This design was run with modified .lib files in place of the original ASAP7 PDK's. Gate delays, capacitances and power were changed (see the excerpt below), so these are not the results of the original ASAP7. The PDK's .lef, .gds and wire RC files are unchanged.

[src/rtl/seq_pkg.sv]
// seq_pkg: definitions shared by the serial pattern transmitter and the
// sequence detector on the same serial path.
//   - FSM state encoding, so both ends decode identically in waveforms/debug
//   - default pattern width
package seq_pkg;

  localparam int SEQ_WIDTH = 8;

  localparam logic [1:0] IDLE     = 2'd0;
  localparam logic [1:0] SHIFT    = 2'd1;
  localparam logic [1:0] GAP_WAIT = 2'd2;
  localparam logic [1:0] DONE     = 2'd3;

endpackage

[src/rtl/piso_shreg.sv]
// piso_shreg: parallel-in / serial-out shift register, MSB first.
//   clk   : clock, rising edge
//   rst   : synchronous active-high reset, clears the register
//   load  : capture din (takes priority over shift)
//   shift : shift left by one, zero-filling the LSB
//   din   : parallel load value
//   msb   : current most significant bit
module piso_shreg #(
  parameter int WIDTH = 8
) (
  input  logic             clk,
  input  logic             rst,
  input  logic             load,
  input  logic             shift,
  input  logic [WIDTH-1:0] din,
  output logic             msb
);

  logic [WIDTH-1:0] sr_p0;

  always_ff @(posedge clk) begin
    if (rst) begin
      sr_p0 <= '0;
    end else if (load) begin
      sr_p0 <= din;
    end else if (shift) begin
      sr_p0 <= {sr_p0[WIDTH-2:0], 1'b0};
    end
  end

  assign msb = sr_p0[WIDTH-1];

endmodule

[src/rtl/seq_pattern_tx.sv]
// seq_pattern_tx: bit-serial pattern transmitter.
// Sends a latched WIDTH-bit pattern MSB-first, rep_cnt times, with GAP idle
// cycles between repetitions, then pulses done.
//   clk        : clock, rising edge
//   rst        : synchronous active-high reset
//   start      : request a transmission (only honoured in IDLE)
//   abort      : cancel a transmission, no done pulse
//   pattern    : bits to send, latched on accepted start
//   rep_cnt    : number of repetitions, latched on accepted start
//   dout_bit   : serial data, 0 whenever dout_valid is 0
//   dout_valid : dout_bit carries a pattern bit
//   busy       : transmission in progress, including the done cycle
//   done       : single-cycle completion pulse
module seq_pattern_tx
  import seq_pkg::*;
#(
  parameter int WIDTH = SEQ_WIDTH,
  parameter int REP_W = 4,
  parameter int GAP   = 0
) (
  input  logic             clk,
  input  logic             rst,
  input  logic             start,
  input  logic             abort,
  input  logic [WIDTH-1:0] pattern,
  input  logic [REP_W-1:0] rep_cnt,
  output logic             dout_bit,
  output logic             dout_valid,
  output logic             busy,
  output logic             done
);

  localparam int BW = (WIDTH > 1) ? $clog2(WIDTH) : 1;
  localparam int GW = (GAP > 0) ? $clog2(GAP + 1) : 1;
  localparam logic [BW-1:0]    BIT_LAST = BW'(WIDTH - 1);
  localparam logic [GW-1:0]    GAP_LAST = GW'((GAP > 0) ? GAP - 1 : 0);
  localparam logic [REP_W-1:0] REP_ONE  = REP_W'(1);

  logic [1:0]       state_p0, state_n;
  logic [BW-1:0]    bit_cnt_p0, bit_cnt_n;
  logic [REP_W-1:0] rep_left_p0, rep_left_n;
  logic [GW-1:0]    gap_cnt_p0, gap_cnt_n;
  logic [WIDTH-1:0] pat_copy_p0;
  logic             pat_copy_we;

  logic             sr_load, sr_shift, sr_msb;
  logic [WIDTH-1:0] sr_din;

  logic             bit_n, valid_n, busy_n, done_n;

  // The output bit is a flop of its own, so the shift register runs one bit
  // ahead: it is loaded with the pattern already shifted by one, while the
  // pattern MSB goes straight into dout_bit. Its msb is then always the bit
  // to present on the next cycle.
  piso_shreg #(
    .WIDTH (WIDTH)
  ) u_piso (
    .clk   (clk),
    .rst   (rst),
    .load  (sr_load),
    .shift (sr_shift),
    .din   (sr_din),
    .msb   (sr_msb)
  );

  always_comb begin
    state_n     = state_p0;
    bit_cnt_n   = bit_cnt_p0;
    rep_left_n  = rep_left_p0;
    gap_cnt_n   = gap_cnt_p0;
    pat_copy_we = 1'b0;
    sr_load     = 1'b0;
    sr_shift    = 1'b0;
    sr_din      = {pat_copy_p0[WIDTH-2:0], 1'b0};
    bit_n       = 1'b0;
    valid_n     = 1'b0;
    busy_n      = 1'b0;
    done_n      = 1'b0;

    if (abort && state_p0 != IDLE) begin
      state_n = IDLE;
    end else begin
      case (state_p0)
        IDLE: begin
          if (start && !abort) begin
            pat_copy_we = 1'b1;
            rep_left_n  = rep_cnt;
            bit_cnt_n   = '0;
            gap_cnt_n   = '0;
            sr_load     = 1'b1;
            sr_din      = {pattern[WIDTH-2:0], 1'b0};
            busy_n      = 1'b1;
            if (rep_cnt != '0) begin
              state_n = SHIFT;
              valid_n = 1'b1;
              bit_n   = pattern[WIDTH-1];
            end else begin
              state_n = DONE;
              done_n  = 1'b1;
            end
          end
        end

        SHIFT: begin
          busy_n = 1'b1;
          if (bit_cnt_p0 == BIT_LAST) begin
            bit_cnt_n  = '0;
            rep_left_n = rep_left_p0 - 1'b1;
            if (rep_left_p0 == REP_ONE) begin
              state_n = DONE;
              done_n  = 1'b1;
            end else begin
              sr_load = 1'b1;
              if (GAP > 0) begin
                state_n   = GAP_WAIT;
                gap_cnt_n = '0;
              end else begin
                valid_n = 1'b1;
                bit_n   = pat_copy_p0[WIDTH-1];
              end
            end
          end else begin
            bit_cnt_n = bit_cnt_p0 + 1'b1;
            sr_shift  = 1'b1;
            valid_n   = 1'b1;
            bit_n     = sr_msb;
          end
        end

        GAP_WAIT: begin
          busy_n = 1'b1;
          if (gap_cnt_p0 == GAP_LAST) begin
            state_n = SHIFT;
            valid_n = 1'b1;
            bit_n   = pat_copy_p0[WIDTH-1];
          end else begin
            gap_cnt_n = gap_cnt_p0 + 1'b1;
          end
        end

        DONE: begin
          state_n = IDLE;
        end

        default: begin
          state_n = IDLE;
        end
      endcase
    end
  end

  // ---- state / counter / output register stage ----
  always_ff @(posedge clk) begin
    if (rst) begin
      state_p0    <= IDLE;
      bit_cnt_p0  <= '0;
      rep_left_p0 <= '0;
      gap_cnt_p0  <= '0;
      pat_copy_p0 <= '0;
      dout_bit    <= 1'b0;
      dout_valid  <= 1'b0;
      busy        <= 1'b0;
      done        <= 1'b0;
    end else begin
      state_p0    <= state_n;
      bit_cnt_p0  <= bit_cnt_n;
      rep_left_p0 <= rep_left_n;
      gap_cnt_p0  <= gap_cnt_n;
      if (pat_copy_we) begin
        pat_copy_p0 <= pattern;
      end
      dout_bit    <= bit_n;
      dout_valid  <= valid_n;
      busy        <= busy_n;
      done        <= done_n;
    end
  end

endmodule
[config.mk]
export PLATFORM = asap7
export DESIGN_NAME = seq_pattern_tx
export DESIGN_NICKNAME = d
export VERILOG_FILES = /design/src/rtl/seq_pkg.sv /design/src/rtl/piso_shreg.sv /design/src/rtl/seq_pattern_tx.sv
export SDC_FILE = /design/constraint.sdc
export NUM_CORES = 1
export LEC_CHECK = 0
export BUFFER_PORTS_ARGS = -buffer_cell BUFx2_ASAP7_75t_R
export CAP_MARGIN = 20
export CORE_MARGIN = 0.5
export CORE_UTILIZATION = 41
export CORNER = TC
export DETAILED_ROUTE_END_ITERATION = 6
export MAX_ROUTING_LAYER = M5
export PLACE_DENSITY = 0.73
export REMOVE_ABC_BUFFERS = 1
export SLEW_MARGIN = 25
export SYNTH_ARGS = -nofsm -noshare
export SYNTH_HDL_FRONTEND = slang
export SYNTH_HIERARCHICAL = 1
export SYNTH_MINIMUM_KEEP_SIZE = 0
export SYNTH_SLANG_ARGS = --single-unit
export TC_NLDM_LIB_FILES = /design/modified/asap7sc7p5t_AO_RVT_TT_nldm_211120.lib /design/modified/asap7sc7p5t_INVBUF_RVT_TT_nldm_220122.lib /design/modified/asap7sc7p5t_OA_RVT_TT_nldm_211120.lib /design/modified/asap7sc7p5t_SIMPLE_RVT_TT_nldm_211120.lib /design/modified/asap7sc7p5t_SEQ_RVT_TT_nldm_220123.lib
[constraint.sdc]
# times in ps, capacitances in fF
create_clock -name clk -period 403 [get_ports clk]
set_clock_uncertainty 15 [all_clocks]
set_input_delay 120.9 -clock clk [delete_from_list [all_inputs] [get_ports clk]]
set_output_delay 120.9 -clock clk [all_outputs]
set_load 2 [all_outputs]
[asap7_excerpts/config.mk]
# From asap7/config.mk (excerpt)
# A value set with ?= is a default, which the design's own settings replace.
export DONT_USE_CELLS          = *x1p*_ASAP7* *xp*_ASAP7*
export DONT_USE_CELLS          += SDF* ICG*
export IO_PLACER_H             ?= M4
export IO_PLACER_V             ?= M5
export MIN_ROUTING_LAYER       ?= M2
export MIN_CLK_ROUTING_LAYER   ?= M4
export MAX_ROUTING_LAYER       ?= M7
[asap7_excerpts/tech.lef]
# From asap7/lef/asap7_tech_1x_201209.lef (excerpt)
LAYER M1
  TYPE ROUTING ;
  DIRECTION VERTICAL ;
  PITCH 0.036 ;
  WIDTH 0.018 ;
END M1
LAYER M2
  TYPE ROUTING ;
  DIRECTION HORIZONTAL ;
  WIDTH 0.018 ;
  PITCH 0.045 0.036 ;
END M2
LAYER M3
  TYPE ROUTING ;
  DIRECTION VERTICAL ;
  PITCH 0.036 ;
  WIDTH 0.018 ;
END M3
LAYER M4
  TYPE ROUTING ;
  DIRECTION HORIZONTAL ;
  PITCH 0.048 ;
  WIDTH 0.024 ;
END M4
LAYER M5
  TYPE ROUTING ;
  DIRECTION VERTICAL ;
  PITCH 0.048 ;
  WIDTH 0.024 ;
END M5
LAYER M6
  TYPE ROUTING ;
  DIRECTION HORIZONTAL ;
  PITCH 0.064 ;
  WIDTH 0.032 ;
END M6
LAYER M7
  TYPE ROUTING ;
  DIRECTION VERTICAL ;
  PITCH 0.064 ;
  WIDTH 0.032 ;
  TYPE ROUTING ;
  DIRECTION VERTICAL ;
END M7
# From asap7/lef/asap7sc7p5t_28_R_1x_220121a.lef (excerpt)
SITE asap7sc7p5t
  CLASS CORE ;
  SIZE 0.054 BY 0.270 ;
END asap7sc7p5t
[asap7_excerpts/setRC.tcl]
# From asap7/setRC.tcl (excerpt)
# Resistance in kohm and capacitance in fF, per um of wire. Final timing uses extracted values instead.
set_layer_rc -layer M2 -resistance 4.62311E-02 -capacitance 1.84542E-01
set_layer_rc -layer M3 -resistance 3.63251E-02 -capacitance 1.53955E-01
set_layer_rc -layer M4 -resistance 2.03083E-02 -capacitance 1.89434E-01
set_layer_rc -layer M5 -resistance 1.93005E-02 -capacitance 1.71593E-01
set_layer_rc -layer M6 -resistance 1.18619E-02 -capacitance 1.76146E-01
set_layer_rc -layer M7 -resistance 1.25311E-02 -capacitance 1.47030E-01
set_wire_rc -signal -resistance 3.23151E-02 -capacitance 1.73323E-01
set_wire_rc -clock -resistance 5.13971E-02 -capacitance 1.44549E-01
[asap7_excerpts/modified/cells.lib]
/* Modified .lib (not the original ASAP7 values) */
/* An excerpt, not the whole library; the values are the modified ones that the flow read. It holds,
   for a selection of cell families, the type with the most total area after synthesis (run 1). It
   also covers part of the worst setup path after synthesis (run 1). Some of that path's arcs have
   their delay table, with only the index points near the path's slews and loads. Of an arc's
   conditions, only those that set its delay on the path are kept. Further tables are examples, with
   their first few index points only. All files have the units and conditions of the first. Other
   cells, attributes and tables are omitted. */
/* /design/modified/asap7sc7p5t_AO_RVT_TT_nldm_211120.lib (modified) */
library (asap7sc7p5t_AO_RVT_TT_nldm_211120) {
  delay_model : table_lookup;
  capacitive_load_unit (1,ff);
  leakage_power_unit : "1pW";
  time_unit : "1ps";
  voltage_unit : "1V";
  nom_voltage : 0.7;
  lu_table_template (delay_template_7x7_x1) {
    variable_1 : input_net_transition;
    variable_2 : total_output_net_capacitance;
  }
  cell (AO32x1_ASAP7_75t_R) {
    area : 0.11664;
    leakage_power () {
      value : 116.569;
    }
    pin (Y) {
      direction : output;
      function : "(A1 * A2 * A3) + (B1 * B2)";
      timing () {
        related_pin : "B1";
        timing_sense : positive_unate;
        timing_type : combinational;
        when : "(A1 * A2 * !A3 * B2)";
        cell_rise (delay_template_7x7_x1) {
          index_1 ("5, 10, 20");
          index_2 ("0.72, 1.44");
          values ( \
            "26.2371, 30.7899", \
            "28.0571, 32.608", \
            "31.6167, 36.1284" \
          );
        }
      }
    }
    pin (A1) {
      direction : input;
      capacitance : 0.371775;
      rise_capacitance : 0.368898;
      fall_capacitance : 0.371775;
    }
    pin (A2) {
      direction : input;
      capacitance : 0.308485;
      rise_capacitance : 0.308485;
      fall_capacitance : 0.305755;
    }
    pin (A3) {
      direction : input;
      capacitance : 0.344342;
      rise_capacitance : 0.344342;
      fall_capacitance : 0.341178;
    }
    pin (B1) {
      direction : input;
      capacitance : 0.327858;
      rise_capacitance : 0.327858;
      fall_capacitance : 0.327847;
    }
    pin (B2) {
      direction : input;
      capacitance : 0.296838;
      rise_capacitance : 0.296838;
      fall_capacitance : 0.292651;
    }
  }
}
/* /design/modified/asap7sc7p5t_INVBUF_RVT_TT_nldm_220122.lib (modified) */
library (asap7sc7p5t_INVBUF_RVT_TT_nldm_211120) {
  lu_table_template (delay_template_7x7_x1) {
    variable_1 : input_net_transition;
    variable_2 : total_output_net_capacitance;
  }
  power_lut_template (power_template_7x7_x1) {
    variable_1 : input_transition_time;
    variable_2 : total_output_net_capacitance;
  }
  cell (BUFx6f_ASAP7_75t_R) {
    area : 0.1458;
    leakage_power () {
      value : 306.954;
    }
    pin (Y) {
      direction : output;
      function : "A";
      timing () {
        related_pin : "A";
        timing_sense : positive_unate;
        timing_type : combinational;
        cell_rise (delay_template_7x7_x1) {
          index_1 ("10, 20");
          index_2 ("2.88, 5.76");
          values ( \
            "26.2718, 30.1382", \
            "31.5608, 35.4115" \
          );
        }
      }
      internal_power () {
        related_pin : "A";
        rise_power (power_template_7x7_x1) {
          index_1 ("5, 10");
          index_2 ("2.88, 5.76");
          values ( \
            "0.500719, 0.523401", \
            "0.490411, 0.511464" \
          );
        }
      }
    }
    pin (A) {
      direction : input;
      capacitance : 0.82998;
      rise_capacitance : 0.829166;
      fall_capacitance : 0.82998;
    }
  }
  cell (INVx1_ASAP7_75t_R) {
    area : 0.04374;
    leakage_power () {
      value : 56.2747;
    }
    pin (Y) {
      direction : output;
      function : "!A";
      timing () {
        related_pin : "A";
        timing_sense : negative_unate;
        timing_type : combinational;
        cell_rise (delay_template_7x7_x1) {
          index_1 ("5, 10, 20");
          index_2 ("1.44, 2.88, 5.76, 11.52");
          values ( \
            "12.1047, 19.1579, 33.18, 61.1201", \
            "14.2876, 21.2949, 35.3477, 63.273", \
            "18.7804, 26.0325, 39.9227, 67.7014" \
          );
        }
      }
    }
    pin (A) {
      direction : input;
      capacitance : 0.409152;
      rise_capacitance : 0.409152;
      fall_capacitance : 0.408967;
    }
  }
}
/* /design/modified/asap7sc7p5t_OA_RVT_TT_nldm_211120.lib (modified) */
library (asap7sc7p5t_OA_RVT_TT_nldm_211120) {
  lu_table_template (delay_template_7x7_x1) {
    variable_1 : input_net_transition;
    variable_2 : total_output_net_capacitance;
  }
  cell (OA211x2_ASAP7_75t_R) {
    area : 0.11664;
    leakage_power () {
      value : 169.537;
    }
    pin (Y) {
      direction : output;
      function : "(A1 * B * C) + (A2 * B * C)";
      timing () {
        related_pin : "A1";
        timing_sense : positive_unate;
        timing_type : combinational;
        cell_rise (delay_template_7x7_x1) {
          index_1 ("5, 10, 20");
          index_2 ("1.44, 2.88");
          values ( \
            "38.8133, 44.9903", \
            "40.8922, 47.0768", \
            "45.4586, 51.6209" \
          );
        }
      }
    }
    pin (A1) {
      direction : input;
      capacitance : 0.380712;
      rise_capacitance : 0.376836;
      fall_capacitance : 0.380712;
    }
    pin (A2) {
      direction : input;
      capacitance : 0.403188;
      rise_capacitance : 0.402988;
      fall_capacitance : 0.403188;
    }
    pin (B) {
      direction : input;
      capacitance : 0.307173;
      rise_capacitance : 0.307173;
      fall_capacitance : 0.302288;
    }
    pin (C) {
      direction : input;
      capacitance : 0.315474;
      rise_capacitance : 0.315474;
      fall_capacitance : 0.308768;
    }
  }
}
/* /design/modified/asap7sc7p5t_SIMPLE_RVT_TT_nldm_211120.lib (modified) */
library (asap7sc7p5t_SIMPLE_RVT_TT_nldm_211120) {
  lu_table_template (delay_template_7x7_x1) {
    variable_1 : input_net_transition;
    variable_2 : total_output_net_capacitance;
  }
  power_lut_template (power_template_7x7_x1) {
    variable_1 : input_transition_time;
    variable_2 : total_output_net_capacitance;
  }
  cell (AND2x2_ASAP7_75t_R) {
    area : 0.08748;
    leakage_power () {
      value : 170.756;
    }
    pin (Y) {
      direction : output;
      function : "(A * B)";
      timing () {
        related_pin : "B";
        timing_sense : positive_unate;
        timing_type : combinational;
        cell_rise (delay_template_7x7_x1) {
          index_1 ("10, 20");
          index_2 ("1.44, 2.88, 5.76");
          values ( \
            "39.7694, 46.5836, 58.4348", \
            "45.5303, 52.2942, 64.1806" \
          );
        }
      }
    }
    pin (A) {
      direction : input;
      capacitance : 0.44466;
      rise_capacitance : 0.44466;
      fall_capacitance : 0.432495;
    }
    pin (B) {
      direction : input;
      capacitance : 0.484216;
      rise_capacitance : 0.483943;
      fall_capacitance : 0.484216;
    }
  }
  cell (NAND2x1_ASAP7_75t_R) {
    area : 0.08748;
    leakage_power () {
      value : 65.6896;
    }
    pin (Y) {
      direction : output;
      function : "(!A) + (!B)";
      timing () {
        related_pin : "A";
        timing_sense : negative_unate;
        timing_type : combinational;
        cell_rise (delay_template_7x7_x1) {
          index_1 ("5, 10, 20");
          index_2 ("0.72, 1.44");
          values ( \
            "10.4809, 13.4747", \
            "12.2134, 15.3055", \
            "15.9082, 18.942" \
          );
        }
      }
      internal_power () {
        related_pin : "B";
        rise_power (power_template_7x7_x1) {
          index_1 ("5, 10");
          index_2 ("0.72, 1.44");
          values ( \
            "0.172567, 0.179431", \
            "0.165778, 0.171156" \
          );
        }
      }
    }
    pin (A) {
      direction : input;
      capacitance : 0.70303;
      rise_capacitance : 0.70303;
      fall_capacitance : 0.677319;
    }
    pin (B) {
      direction : input;
      capacitance : 0.703135;
      rise_capacitance : 0.702079;
      fall_capacitance : 0.703135;
    }
  }
  cell (NOR2x1_ASAP7_75t_R) {
    area : 0.08748;
    leakage_power () {
      value : 77.9597;
    }
    pin (Y) {
      direction : output;
      function : "(!A * !B)";
      timing () {
        related_pin : "A";
        timing_sense : negative_unate;
        timing_type : combinational;
        cell_rise (delay_template_7x7_x1) {
          index_1 ("5, 10");
          index_2 ("0.72, 1.44, 2.88");
          values ( \
            "13.1995, 17.1897, 25.0504", \
            "15.338, 19.3596, 27.2612" \
          );
        }
      }
    }
    pin (A) {
      direction : input;
      capacitance : 0.811102;
      rise_capacitance : 0.780632;
      fall_capacitance : 0.811102;
    }
    pin (B) {
      direction : input;
      capacitance : 0.823916;
      rise_capacitance : 0.823916;
      fall_capacitance : 0.821915;
    }
  }
  cell (OR3x1_ASAP7_75t_R) {
    area : 0.08748;
    leakage_power () {
      value : 115.58;
    }
    pin (Y) {
      direction : output;
      function : "(A) + (B) + (C)";
      timing () {
        related_pin : "A";
        timing_sense : positive_unate;
        timing_type : combinational;
        cell_rise (delay_template_7x7_x1) {
          index_1 ("5, 10");
          index_2 ("0.72, 1.44");
          values ( \
            "15.0343, 18.4924", \
            "16.9279, 20.3794" \
          );
        }
      }
    }
    pin (A) {
      direction : input;
      capacitance : 0.479122;
      rise_capacitance : 0.479122;
      fall_capacitance : 0.477424;
    }
    pin (B) {
      direction : input;
      capacitance : 0.44798;
      rise_capacitance : 0.438812;
      fall_capacitance : 0.44798;
    }
    pin (C) {
      direction : input;
      capacitance : 0.448212;
      rise_capacitance : 0.438188;
      fall_capacitance : 0.448212;
    }
  }
  cell (TIELOx1_ASAP7_75t_R) {
    area : 0.04374;
    leakage_power () {
      value : 1.22514;
    }
    pin (L) {
      direction : output;
      function : "0";
    }
  }
  cell (XNOR2x1_ASAP7_75t_R) {
    area : 0.17496;
    leakage_power () {
      value : 160.32;
    }
    pin (Y) {
      direction : output;
      function : "(A * B) + (!A * !B)";
      timing () {
        related_pin : "A";
        timing_sense : positive_unate;
        timing_type : combinational;
        when : "B";
        cell_rise (delay_template_7x7_x1) {
          index_1 ("5, 10, 20");
          index_2 ("0.72, 1.44");
          values ( \
            "36.4052, 40.5092", \
            "39.1164, 43.0399", \
            "45.0288, 48.9327" \
          );
        }
      }
    }
    pin (A) {
      direction : input;
      capacitance : 1.09408;
      rise_capacitance : 1.07018;
      fall_capacitance : 1.09408;
    }
    pin (B) {
      direction : input;
      capacitance : 1.09177;
      rise_capacitance : 1.08392;
      fall_capacitance : 1.09177;
    }
  }
}
/* /design/modified/asap7sc7p5t_SEQ_RVT_TT_nldm_220123.lib (modified) */
library (asap7sc7p5t_SEQ_RVT_TT_nldm_220123) {
  lu_table_template (delay_template_7x7) {
    variable_1 : input_net_transition;
    variable_2 : total_output_net_capacitance;
  }
  power_lut_template (passive_power_template_7x1) {
    variable_1 : input_transition_time;
  }
  cell (DFFHQNx1_ASAP7_75t_R) {
    area : 0.2916;
    leakage_power () {
      value : 284.874;
    }
    pin (QN) {
      direction : output;
      function : "IQN";
      timing () {
        related_pin : "CLK";
        timing_sense : non_unate;
        timing_type : rising_edge;
        cell_rise (delay_template_7x7) {
          index_1 ("5, 10");
          index_2 ("0.72, 1.44, 2.88");
          values ( \
            "68.9218, 76.085, 87.7515", \
            "71.4586, 78.6299, 90.2989" \
          );
        }
      }
    }
    pin (CLK) {
      direction : input;
      capacitance : 0.34181;
      rise_capacitance : 0.341616;
      fall_capacitance : 0.34181;
      internal_power () {
        when : "(!D * !QN)";
        fall_power (passive_power_template_7x1) {
          index_1 ("5, 10, 20");
          values ( \
            "0.757465, 0.752935, 0.745148" \
          );
        }
      }
    }
    pin (D) {
      direction : input;
      capacitance : 0.402352;
      rise_capacitance : 0.402352;
      fall_capacitance : 0.400108;
    }
    ff (IQN,IQNN) {
      clocked_on : "CLK";
      next_state : "!D";
    }
  }
}
Results with the modified .lib:
* After elaboration in Yosys (flattened, before gate mapping)
Cells that the tools add are included.
** Cells by class
- Add/sub/neg operators :: 3
- $mul :: 0
- Divide/modulo/power cells :: 0
- Order comparisons :: 0
- Eq/ne operators :: 9
- Shift-type cells :: 0
- Multiplexer cells :: 47
- Bitwise logic cells :: 1
- Reductions and logical operators :: 15
** Operator list (count)
- $mux W8 :: 5
- $mux W1 :: 24
- $mux W2 :: 5
- $mux W4 :: 2
- $ne A2 B2 Y1 const B :: 4
- $pmux W1 S2 :: 4
- $pmux W2 S4 :: 1
- $pmux W4 S2 :: 1
- $reduce_and A4 Y1 :: 2
- $reduce_bool A2 Y1 :: 4
- $mux W3 :: 2
- $pmux W1 S3 :: 2
- $pmux W3 S2 :: 1
- $reduce_and A3 Y1 :: 2
- $eq A2 B2 Y1 const B :: 2
- $eq A4 B1 Y1 const B :: 1
- $reduce_bool A4 Y1 :: 1
- $reduce_or A2 Y1 :: 2
- $sub A4 B1 Y4 const B :: 1
- $add A3 B1 Y3 const B :: 1
- $eq A3 B3 Y1 const B :: 1
- $eq A2 B1 Y1 const B :: 1
- $logic_and A1 B1 Y1 :: 2
- $logic_not A2 Y1 :: 1
- 3 further kinds :: 3
** Word-level totals
- Register bits after elaboration :: 30
- Bits in latches :: 0
- Bits in writable memories :: 0
- Memory bits (read-only) :: 0
- Input port bits :: 16
- Output and inout port bits :: 4
- Logic and storage cells :: 85
- Memories :: 0

* Depth between registers and ports, before layout
Gate-level depths: netlist (run 1).
- Depth in word-level cells :: 6
- Mapped depth :: 11
- Depth with buffers taken out :: 7

* By module
The synthesis (run 1) kept the hierarchy.
** By module, submodules not included
- seq_pattern_tx :: times used 1, cells an instance 139, area each 18.254 µm²
- piso_shreg :: times used 1, cells an instance 53, area each 6.882 µm²

* Worst setup path after synthesis (run 1)
Ideal clock, no wire load.
- Path kind :: input-to-reg
- Start point :: in abort
- End point :: reg u_piso.sr_p0[6]
- Setup time :: 25.5 ps
- Data arrival time :: 394.2 ps
- Setup slack :: -31.7 ps
- Stages :: 8
- Path buffers :: 3
- Path through :: INVx1 -> AND4x1 -> AO21x1 -> BUFx2 -> BUFx6f -> AND2x2 -> AO32x1 -> BUFx6f
** On the way
- Longest elaborated chain between the ends :: 6
- Elaborated cells on any way between the ends :: 12
- Classes of those cells :: mux: 8; reduce/logical: 4
** RTL lines
- start: declaration :: line seq_pattern_tx.sv:24 : input logic abort,
- $logic_not A1 Y1 :: line seq_pattern_tx.sv:85 : if (start && !abort) begin
- $logic_and A1 B1 Y1 :: line seq_pattern_tx.sv:85
- $mux W1 :: line seq_pattern_tx.sv:85
- $pmux W1 S2 :: line seq_pattern_tx.sv:83 : case (state_p0)
- $mux W1 * :: line seq_pattern_tx.sv:80 : if (abort && state_p0 != IDLE) begin
- named net sr_load :: line seq_pattern_tx.sv:46 : logic sr_load, sr_shift, sr_msb;
- $mux W8 / $reduce_bool A2 Y1 (equally long branches)
- end signal: assignment :: line piso_shreg.sv:25 : sr_p0 <= din;
- end signal: assignment :: line piso_shreg.sv:27 : sr_p0 <= {sr_p0[WIDTH-2:0], 1'b0};
- end: declaration :: line piso_shreg.sv:19 : logic [WIDTH-1:0] sr_p0;
The timed path passes the listed nets; every way through them passes the cells marked *.
A chain may end at the register's enable or synchronous reset.

* Worst setup path in the final report (run 1)
- Start point :: reg state_p0[0]
- End point :: reg u_piso.sr_p0[6]
** On the way
- Longest elaborated chain between the ends :: 4
- Elaborated cells on any way between the ends :: 12
- Classes of those cells :: eq/ne: 1; mux: 7; reduce/logical: 4
** RTL lines
- start: declaration :: line seq_pattern_tx.sv:39 : logic [1:0] state_p0, state_n;
- start signal: assignment :: line seq_pattern_tx.sv:165 : state_p0 <= state_n;
- $eq A2 B1 Y1 (tied with other cells) :: line seq_pattern_tx.sv:83
- $pmux W1 S2 (tied with other cells) :: line seq_pattern_tx.sv:83
- $mux W1 / $mux W8 (equally long branches) :: line seq_pattern_tx.sv:80
- $mux W8 / $reduce_bool A2 Y1 (equally long branches)
Several ways; a longest one is shown, not always the timed one.

* Cells and area after synthesis (run 1), for the excerpt's cell types
** Instances and area
- DFFHQNx1 :: count 29, area 8.456 µm²
- BUFx6f :: count 14, area 2.041 µm²
- NAND2x1 :: count 17, area 1.487 µm²
- AO32x1 :: count 12, area 1.400 µm²
- AND2x2 :: count 12, area 1.050 µm²
- NOR2x1 :: count 11, area 0.962 µm²
- OR3x1 :: count 9, area 0.787 µm²
- INVx1 :: count 16, area 0.700 µm²
- OA211x2 :: count 3, area 0.350 µm²
- XNOR2x1 :: count 1, area 0.175 µm²
- TIELOx1 :: count 1, area 0.044 µm²
- other types (24) :: count 67, area 7.684 µm²
- all cells :: count 192, area 25.136 µm²

* Worst setup path after synthesis (run 1), arc by arc
Ideal clock, no wire load.
** Launch
- Path kind :: input-to-reg
- Input arrival :: 120.9 ps
** Arcs
- INVx1 :: arc A->Y, edge in and out fall->rise, input slew 0.0 ps, output load 3.61 fF, cell delay 20.6 ps, output arrival 141.5 ps
- AND4x1 :: arc D->Y, edge in and out rise->rise, input slew 41.4 ps, output load 1.47 fF, cell delay 74.0 ps, output arrival 215.5 ps
- AO21x1 :: arc B->Y, edge in and out rise->rise, input slew 41.7 ps, output load 0.37 fF, cell delay 24.5 ps, output arrival 240.0 ps
- BUFx2 :: arc A->Y, edge in and out rise->rise, input slew 9.5 ps, output load 0.83 fF, cell delay 27.8 ps, output arrival 267.8 ps
- BUFx6f :: arc A->Y, edge in and out rise->rise, input slew 13.1 ps, output load 4.70 fF, cell delay 30.3 ps, output arrival 298.2 ps
- AND2x2 :: arc B->Y, edge in and out rise->rise, input slew 18.1 ps, output load 0.33 fF, cell delay 39.2 ps, output arrival 337.4 ps
- AO32x1 :: arc B1->Y, edge in and out rise->rise, input slew 13.7 ps, output load 0.83 fF, cell delay 30.1 ps, output arrival 367.4 ps
- BUFx6f :: arc A->Y, edge in and out rise->rise, input slew 17.2 ps, output load 0.40 fF, cell delay 26.8 ps, output arrival 394.2 ps
** At the end point
- Data arrival time :: 394.2 ps
- Required time :: 362.5 ps
- Setup slack :: -31.7 ps

Results with the modified .lib:
==> summary.txt, run 1 <==
Detailed routing
  – Final ANT Viol Nets: 0
  – Vias: around 1,600
  – Vias per inst: slightly above 6
  – Per-cell routed wire length: between 1 and 1.5 µm
  – Post-Route WL: approximately 370 µm
  – DR pass1 iterations: 3
  – Drc violations: 0
  – Drt first-iter violations: 38

Floorplanning
  – Core area: slightly below 60 µm²
  – I/O pin count: 20
  – Num rows: 28
  – Die height: 8.829 µm
  – Initial core utilization: between 40% and 50%
  – Die width: 8.829 µm
  – Die area: 77.95 µm²

Cells and area
  – # fillers: approximately 320
  – # diodes: 0
  – Layout Cells excl Fill: between 200 and 300
  – Final #Nets: between 200 and 250
  – Layout cell share with drive strength beyond 1: between 30 and 40%
  – Fin util: between 40% and 50%
  – Area Overhead vs Synth: 8.004%

Pwr
  – Pwr/cell area: 7258 nW/µm²
  – Max VDD drop: between 1000 and 1500 µV
  – Leak pwr: 23.34 nW
  – Post-route total power: just under 200 µW

Setup path
  – Startpoint Class: flop
  – Crit Reg-Reg Startpoint: state_p0[0]
  – R2r setup slk: between 15 and 20 ps
  – Worst-path fanout max: 10
  – RR Endpoint: u_piso/sr_p0[6]
  – CP max-delay cell: DFFHQNx1
  – Crit. End Element: flop
  – Critical-path cell list: BUFx6f > AND4x1 > AO21x1 > AND2x2 > AO32x1
  – Critical Path AT: about 430 ps
  – Worst Reg-to-Reg Cells: 5
  – Worst Path Buf+Inv: 1
  – Crit path max-delay family: simple AND/OR/NAND/NOR gates
  – Critical path type: reg2reg
  – WP data required: between 400 and 500 ps
  – Max incr delay on CP: ~99 ps

Synthesis
  – Most common library cells after synthesis: 29 x DFFHQNx1, 17 x NAND2x1, 16 x INVx1
  – Synth top area share: 33.64%
  – Ys async rst share: 0%
  – Yosys warns: 33
  – Main synth FF type: DFFHQNx1
  – Post-synthesis sequential area ratio: about a third
  – Flops & latches, synth: 29
  – Avg Synthesized Cell Area: approximately 0.13 µm²
  – Most numerous cell in the Yosys netlist: DFFHQNx1
  – Leading area contributor after synthesis: DFFHQNx1
  – Synth Cell Area: ~25 µm²
  – Synth area leaders: DFFHQNx1 34%, BUFx6f 8.1%, NAND2x1 5.9%
  – Synth cell types: 35
  – Cells after synthesis: roughly 190

Global route
  – Grt total ovfl: 0
  – Number of global-route vias before repair: 1,548
  – Global-route wire length before repair: 640 µm
  – Largest net degree at the start of global routing: 23
  – Gr usage total: under 10%

Timing
  – Hold violation total from the final report: 0
  – RSZ-0062 raised after global routing: false
  – FMAX: 2594 MHz
  – Worst slew pin tran: 84.32 ps
  – Tmin final: 385.5 ps
  – Setup TNS Final: 0 ps
  – Final worst path period share: 95.66%
  – Slew Limit Fails: 0
  – Setup violations, final: 0
  – Slew margin rel.: between 70 and 80%

Clock network
  – Worst-Skew Late Latency: ~78 ps
  – CTS tree: built
  – Clock buffer depth: 2
  – Post CTS Setup Buffer Count: 0
  – Clock sinks: 29
  – CTS clock-pin slew for the worst setup and hold paths: roughly 40 ps
  – H-tree Lvls: 2
  – Clk root buf: BUFx2
  – Total CTS buffers: 5

Worst hold path
  – HP Class: in2reg
  – Hold path depth: 3
  – Hold_sp: pattern[1]
  – Worst Hold Path EP: pat_copy_p0[1]

Outcome
  – Outcome: finished clean

Place
  – Number of port buffers: 19
  – DP Wirelength: around 270 µm
  – GP Congestion: about 0.58
  – Number of placed instances, taps included: 250

Run
  – MaxCap Viol Count: 0
[timing repair]
item,in CTS,in global routing
resized for setup,0,1
hold endpoints to repair,0,0
hold buffers,0,0
setup endpoints to repair,0,3
[layer usage]
layer  global-route usage [%]  routed length, µm  vias to the layer above
M3                      11.56                164                       72
M2                      15.48                163                      808
M7                          -                  0                        -
M6                          -                  0                        0
M4                      2.563                 31                       15
M5                      2.396                 12                        0
M1                          -                  -                      672
[registers in the layout (all words and copies together) (netlist names)]
register      count
busy              1
state_p0          2
dout_bit          1
rep_left_p0       4
bit_cnt_p0        3
dout_valid        1
done              1
pat_copy_p0       8
u_piso/sr_p0      8
[power by group]
group / total [mW] / internal [mW] / switching, mW
registers: 0.123 / 0.120 / 0.00308
logic: 0.0301 / 0.0167 / 0.0134
clock network: 0.0440 / 0.0206 / 0.0234
[layout make-up]
class,instances,area (µm²),area share (%)
multi-input cells,118,12.92,47.58
repair buffers,27,2.552,9.398
clock buffers,7,0.5540,2.041
flip-flops and latches,29,8.456,31.15
well taps,56,1.633,6.015
clock inverters,1,0.08748,0.3222
inverters,19,0.9040,3.330
tie cells,1,0.04374,0.1611
[worst register-to-register path, stage by stage, from the launching register on]
cell	delay [ps]
DFFHQNx1	99
BUFx6f	44
AND4x1	70
AO21x1	51
AND2x2	60
AO32x1	30
[worst max path at each step]
stage	start	to	slack [ps]	cells after the start
after floorplan	state_p0[1]	u_piso/sr_p0[1]	-55	6
after global placement	abort	u_piso/sr_p0[6]	-32	6
after detailed placement	abort	u_piso/sr_p0[6]	-35	6
after CTS	state_p0[0]	u_piso/sr_p0[7]	14	6
after global routing	state_p0[0]	u_piso/sr_p0[6]	7	5
final	state_p0[0]	u_piso/sr_p0[6]	18	5
[cell families (layout without fill, tap and decap cells)]
group | Yosys count | in the layout | share of synthesized area [%]
other | 1 | 1 | 0.1740
buffers and inverters | 44 | 54 | 15.02
xor gates and xnor gates | 1 | 1 | 0.6961
and+or+nand+nor | 73 | 73 | 27.73
DFF | 29 | 29 | 33.64
AOI/OAI and AO/OA | 44 | 44 | 22.74
[placed cells by master (no fill, tap or decap)]
cell | Yosys | routed
DFFHQNx1 | 29 | 29
BUFx2 | 9 | 25
NAND2x1 | 17 | 17
INVx1 | 16 | 16
AO32x1 | 12 | 12
NOR2x1 | 11 | 11
AND2x2 | 12 | 11
OR3x1 | 9 | 9
AOI21x1 | 8 | 8
AOI211x1 | 8 | 8
BUFx6f | 14 | 8
AND4x1 | 6 | 6
AND3x1 | 5 | 5
AO21x1 | 4 | 4
OR4x1 | 3 | 3
NOR3x1 | 3 | 3
OA211x2 | 3 | 3
OR2x2 | 3 | 3
INVx4 | 1 | 2
OA21x2 | 2 | 2
INVx2 | 2 | 2
AND3x4 | 1 | 1
AND2x4 | 0 | 1
AO21x2 | 1 | 1
OAI21x1 | 1 | 1
AO211x2 | 1 | 1
AND5x1 | 1 | 1
AOI221x1 | 1 | 1
XNOR2x1 | 1 | 1
AND3x2 | 1 | 1
AO221x1 | 1 | 1
OA22x2 | 1 | 1
AO22x1 | 1 | 1
NAND3x1 | 1 | 1
BUFx4f | 0 | 1
TIELOx1 | 1 | 1
[per-stage QoR]
stage / hold WS [ps] / area [µm²] / setup slack, ps
after global routing: 52.29 / 27.15 / 7.360
after detailed placement: 66.44 / 26.45 / -34.66
final: 57.40 / 27.15 / 17.51
after CTS: 54.74 / 27.09 / 14.11
after global placement: 66.36 / 26.45 / -31.68
after floorplan: 62.23 / 22.26 / -55.10
No activity file was read; power rests on OpenSTA's default activity.
==> run 2, diff against run 1 <==
- CORE_UTILIZATION: 41 -> 50
- PLACE_DENSITY: 0.73 -> 0.84
Results with the modified .lib:
==> summary.txt, run 2 (synthesized netlist as in run 1, its figures left out) <==
Timing
  – Setup violations, final: 0
  – FMAX: about 2500 MHz
  – Final worst slack: approximately 10 ps
  – RSZ-0062 raised after global routing: false
  – Setup TNS Final: 0 ps
  – Final worst path period share: between 90% and 100%
  – Slew margin rel.: a little under three quarters
  – Hold violation total from the final report: 0
  – Worst slew pin tran: 92.47 ps
  – Smallest hold slack: around 61 ps
  – Tmin final: between 300 and 400 ps
  – Slew Limit Fails: 0

Detailed routing
  – Per-cell routed wire length: 1.454 µm
  – DRT M2 WL: ~160 µm
  – Drc violations: 0
  – Final ANT Viol Nets: 0
  – Vias: ~1,700
  – Routed M3 length: between 150 and 200 µm
  – Vias per inst: around 6.4
  – M4 WL: between 20 and 30 µm
  – Post-Route WL: between 300 and 400 µm
  – DR pass1 iterations: 3
  – Drt first-iter violations: 37

Cells and area
  – FF+latch area: between 8 and 9 µm²
  – # fillers: 241
  – Final #Nets: 223
  – Largest regs: pat_copy_p0 x8, u_piso/sr_p0 x8, rep_left_p0 x4
  – Multi-input logic area: 12.86 µm²
  – Area Overhead vs Synth: 10.90%
  – Layout cell share with drive strength beyond 1: between 30 and 40%
  – Commonest non-fill, non-tap cell in the layout: DFFHQNx1
  – # diodes: 0
  – Layout Cells excl Fill: 260
  – Most frequent cells in the layout: 29 x DFFHQNx1, 24 x BUFx2, 17 x NAND2x1

Setup path
  – Critical path type: reg2reg
  – Worst-path fanout max: 8
  – Startpoint Class: flop
  – Critical Path AT: ~440 ps
  – Crit. End Element: flop
  – WP data required: 446 ps

Outcome
  – Outcome: finished clean

Floorplanning
  – Die area: 65.45 µm²
  – Num rows: 26
  – Initial core utilization: between 50 and 60%
  – Die width: slightly above 8 µm
  – Core area: ~49 µm²
  – I/O pin count: 20
  – Die height: approximately 8 µm

Pwr
  – Clock share of power: between 20% and 30%
  – Reg power frac: 61.2%
  – Leak pwr: between 20 and 25 nW
  – Switching share of power: between 10% and 20%
  – NetSw: just under 40 µW
  – Pwr/cell area: 7195 nW/µm²
  – Comb pwr share: around 16%
  – Post-route total power: approximately 200 µW
  – Power Internal: ~160 µW
  – Max VDD drop: between 1500 and 2000 µV

Clock network
  – CTS clock-pin slew for the worst setup and hold paths: ~36 ps
  – Clock sinks: 29
  – Clock buffer depth: 2
  – CTS Hold Bufs: 0
  – CTS tree: built
  – Clk root buf: BUFx2
  – Total CTS buffers: 5
  – H-tree Lvls: 2
  – Worst-Skew Late Latency: between 70 and 80 ps

Place
  – Post-Place Worst Slack: -21.41 ps
  – GP Congestion: between 0.5 and 0.6
  – Number of placed instances, taps included: 250
  – Number of port buffers: 19
  – DP Wirelength: 278.3 µm

Global route
  – Gr usage total: roughly a tenth
  – Global-route wire length before repair: approximately 630 µm
  – Largest net degree at the start of global routing: 21
  – Grt total ovfl: 0
  – Number of global-route vias before repair: 1,488

Worst hold path
  – HP Class: in2reg

Run
  – MaxCap Viol Count: 0
==> run 2: critical path, cell delays in order, from the launching register on <==
cell	delay (ps)
DFFHQNx1	121
INVx4	30
AND3x4	66
AND2x2	58
BUFx6f	45
NAND2x1	11
AO32x1	28
==> run 2: layout make-up <==
class                      instances  share of cell area (%)
clock buffer                       7                   2.144
clock inverter                     1                  0.2615
inverter                          19                   3.243
multi-input combinational        118                   46.13
sequential                        29                   30.33
tap                               52                   5.439
tie                                1                  0.1569
timing repair buffer              33                   12.29
==> run 2: worst paths after layout <==
check	from	to	slack, ps	cells past startpoint
max	state_p0[0]	u_piso/sr_p0[4]	10	6
min	pattern[0]	pat_copy_p0[0]	61	3
max reg2reg	state_p0[0]	u_piso/sr_p0[4]	10	6
min reg2reg	pat_copy_p0[0]	pat_copy_p0[0]	65	1
==> run 2: per-layer routing <==
metal	track usage (%)	vias up	share of wire (%)
M1	-	685	-
M2	18.59	878	43
M3	13.24	86	46
M4	2.193	17	7.7
M5	2.953	0	3.4
M6	-	0	0
M7	-	-	0
==> run 2: stage by stage <==
stage          util [%]  cell area [µm²]
2_1_floorplan         -            22.26
3_3_place_gp      54.62            26.91
3_5_place_dp      54.62            26.91
4_1_cts           56.57            27.88
5_1_grt           56.57            27.88
6_report          56.57            27.88
==> run 2: power by group through the flow <==
stage	Clock (mW)	Combinational, mW	Sequential [mW]
after detailed placement	0	0.0317	0.128
after floorplan	0	0.0205	0.128
after global placement	0	0.0315	0.128
final	0.0453	0.0326	0.123
after CTS	0.0463	0.0326	0.123
after global routing	0.0480	0.0343	0.123
==> run 2: what timing repair did <==
| item | CTS | global route |
|---|---|---|
| gates resized for setup | 0 | 0 |
| setup endpoints to repair | 4 | 0 |
| setup buffers | 2 | 0 |
==> run 3, diff against run 2 <==
- clock period: 403 -> 315 ps (I/O delays scaled with it)
Results with the modified .lib:
==> summary.txt, run 3 (synthesized netlist as in run 1, its figures left out) <==
Outcome
  – Outcome: finished, violations left
  – Violated checks: negative setup slack

Setup path
  – R2r setup slk: -57 ps
  – Startpoint Class: flop
  – CP Capture Point: pat_copy_p0[7]
  – CP max-delay cell: DFFHQNx1
  – WP data required: around 380 ps
  – CP Launch Point: state_p0[0]
  – Crit Reg-Reg Startpoint: state_p0[0]
  – Critical-path cell list: INVx4 > OR4x1 > BUFx12f > BUFx6f > OR2x2 > OA211x2
  – RR Endpoint: pat_copy_p0[7]
  – Worst Reg-to-Reg Cells: 6
  – Worst-path fanout max: 21
  – Max incr delay on CP: 113 ps
  – Crit. End Element: flop
  – Critical Path AT: 434 ps
  – Critical path type: reg2reg

Run
  – MaxCap Viol Count: 0

Global route
  – Number of global-route vias before repair: between 1,500 and 2,000
  – Largest net degree at the start of global routing: 22
  – Global-route wire length before repair: roughly 740 µm
  – Gr usage total: between 10 and 15%
  – Grt total ovfl: 0

Clock network
  – Worst-Skew Late Latency: approximately 77 ps
  – Clock buffer depth: 2
  – H-tree Lvls: 2
  – Total CTS buffers: 5
  – CTS clock-pin slew for the worst setup and hold paths: 35 ps
  – CTS tree: built
  – Clock sinks: 29
  – Clk root buf: BUFx2
  – CTS Hold Bufs: 0

Cells and area
  – Area Overhead vs Synth: 21.75%
  – Largest regs: pat_copy_p0 x8, u_piso/sr_p0 x8, rep_left_p0 x4
  – # fillers: roughly 220
  – Final instance area: about 31 µm²
  – # diodes: 0
  – Most frequent cells in the layout: 29 x DFFHQNx1, 22 x BUFx6f, 21 x BUFx2
  – Commonest non-fill, non-tap cell in the layout: DFFHQNx1
  – Final #Nets: between 200 and 250
  – Layout cell share with drive strength beyond 1: between 40% and 50%

Timing
  – Slew margin rel.: 74.87%
  – Setup violations, final: 22
  – Hold violation total from the final report: 0
  – Tmin final: 371.9 ps
  – Slew Limit Fails: 0
  – FMAX: approximately 2700 MHz
  – RSZ-0062 raised after global routing: true
  – Final worst path period share: 118.1%
  – Final worst slack: -56.95 ps
  – Worst slew pin tran: 80.43 ps

Detailed routing
  – Final ANT Viol Nets: 0
  – DRT M2 WL: 176 µm
  – Post-Route WL: roughly 450 µm
  – DR pass1 iterations: 2
  – Drt first-iter violations: 40
  – M4 WL: ~40 µm
  – Routed M3 length: 222 µm
  – Vias per inst: roughly 6.5
  – Drc violations: 0
  – Per-cell routed wire length: ~1.7 µm
  – Vias: 1,756

Pwr
  – Post-route total power: 259.3 µW
  – Pwr/cell area: around 8500 nW/µm²
  – Leak pwr: 29.09 nW
  – Max VDD drop: approximately 1600 µV

Floorplanning
  – Die width: around 8.1 µm
  – Initial core utilization: between 50% and 60%
  – I/O pin count: 20
  – Die height: 8.090 µm
  – Num rows: 26
  – Core area: 49.28 µm²
  – Die area: about 65 µm²

Worst hold path
  – Hold path depth: 2
  – HP Class: in2reg

Place
  – DP Wirelength: 309.4 µm
  – Placed cell area: around 28 µm²
  – Number of port buffers: 19
  – Post-Place Worst Slack: -83.24 ps
  – GP Congestion: approximately 0.53
run 3: worst max-delay path: cells and delay by family (launching register included):
kind	cells	cell delay, ps
buffers and inverters	3	111
AOI/OAI and AO/OA	1	50
and+or+nand+nor	2	78
DFF	1	113
run 3: stage by stage:
stage	TNS [ps]	utilization, %	hold slack (ps)	std cells
floorplan	-1930	-	62.23	167
global placement	-1041	57.28	65.58	259
detailed placement	-1074	57.28	66.13	259
CTS	-644.6	60.68	27.19	270
global route	-989.6	62.10	24.48	271
finish	-790.0	62.10	28.32	271
run 3: final cells by class:
class,instances,area [µm²],area share (%)
tie cells,1,0.04374,0.1429
inverters,19,0.9185,3.001
clock buffers,7,0.5540,1.810
multi-input cells,119,13.68,44.69
well taps,52,1.516,4.955
repair buffers,44,5.438,17.77
flip-flops and latches,29,8.456,27.63
run 3: how the worst min path moves through the flow:
| stage | slack [ps] | from | endpoint |
|---|---|---|---|
| finish | 28 | rst | pat_copy_p0[4] |
| CTS | 27 | rst | pat_copy_p0[4] |
| detailed placement | 66 | pat_copy_p0[0] | pat_copy_p0[0] |
| global placement | 66 | pat_copy_p0[0] | pat_copy_p0[0] |
| global route | 24 | rst | pat_copy_p0[4] |
| floorplan | 62 | pat_copy_p0[0] | pat_copy_p0[0] |
run 3: per-layer routing:
metal | part of all wire [%] | up-vias | global-route usage (%)
M1 | - | 709 | -
M2 | 39 | 932 | 20.84
M3 | 49 | 99 | 16.76
M4 | 8.8 | 16 | 2.381
M5 | 2.9 | 0 | 2.953
M6 | 0 | 0 | -
M7 | 0 | - | -
run 3: repair_timing:
action                     CTS  global route
setup endpoints to repair   20            27
gates cloned                 2             0
gates resized for setup      9            13
setup buffers                3             1
pin swaps                   12            10
run 3: report_power, final:
group / switching (mW) / internal, mW
Sequential: 0.00362 / 0.153
Clock: 0.0284 / 0.0246
Combinational: 0.0205 / 0.0289
Total: 0.0525 / 0.207
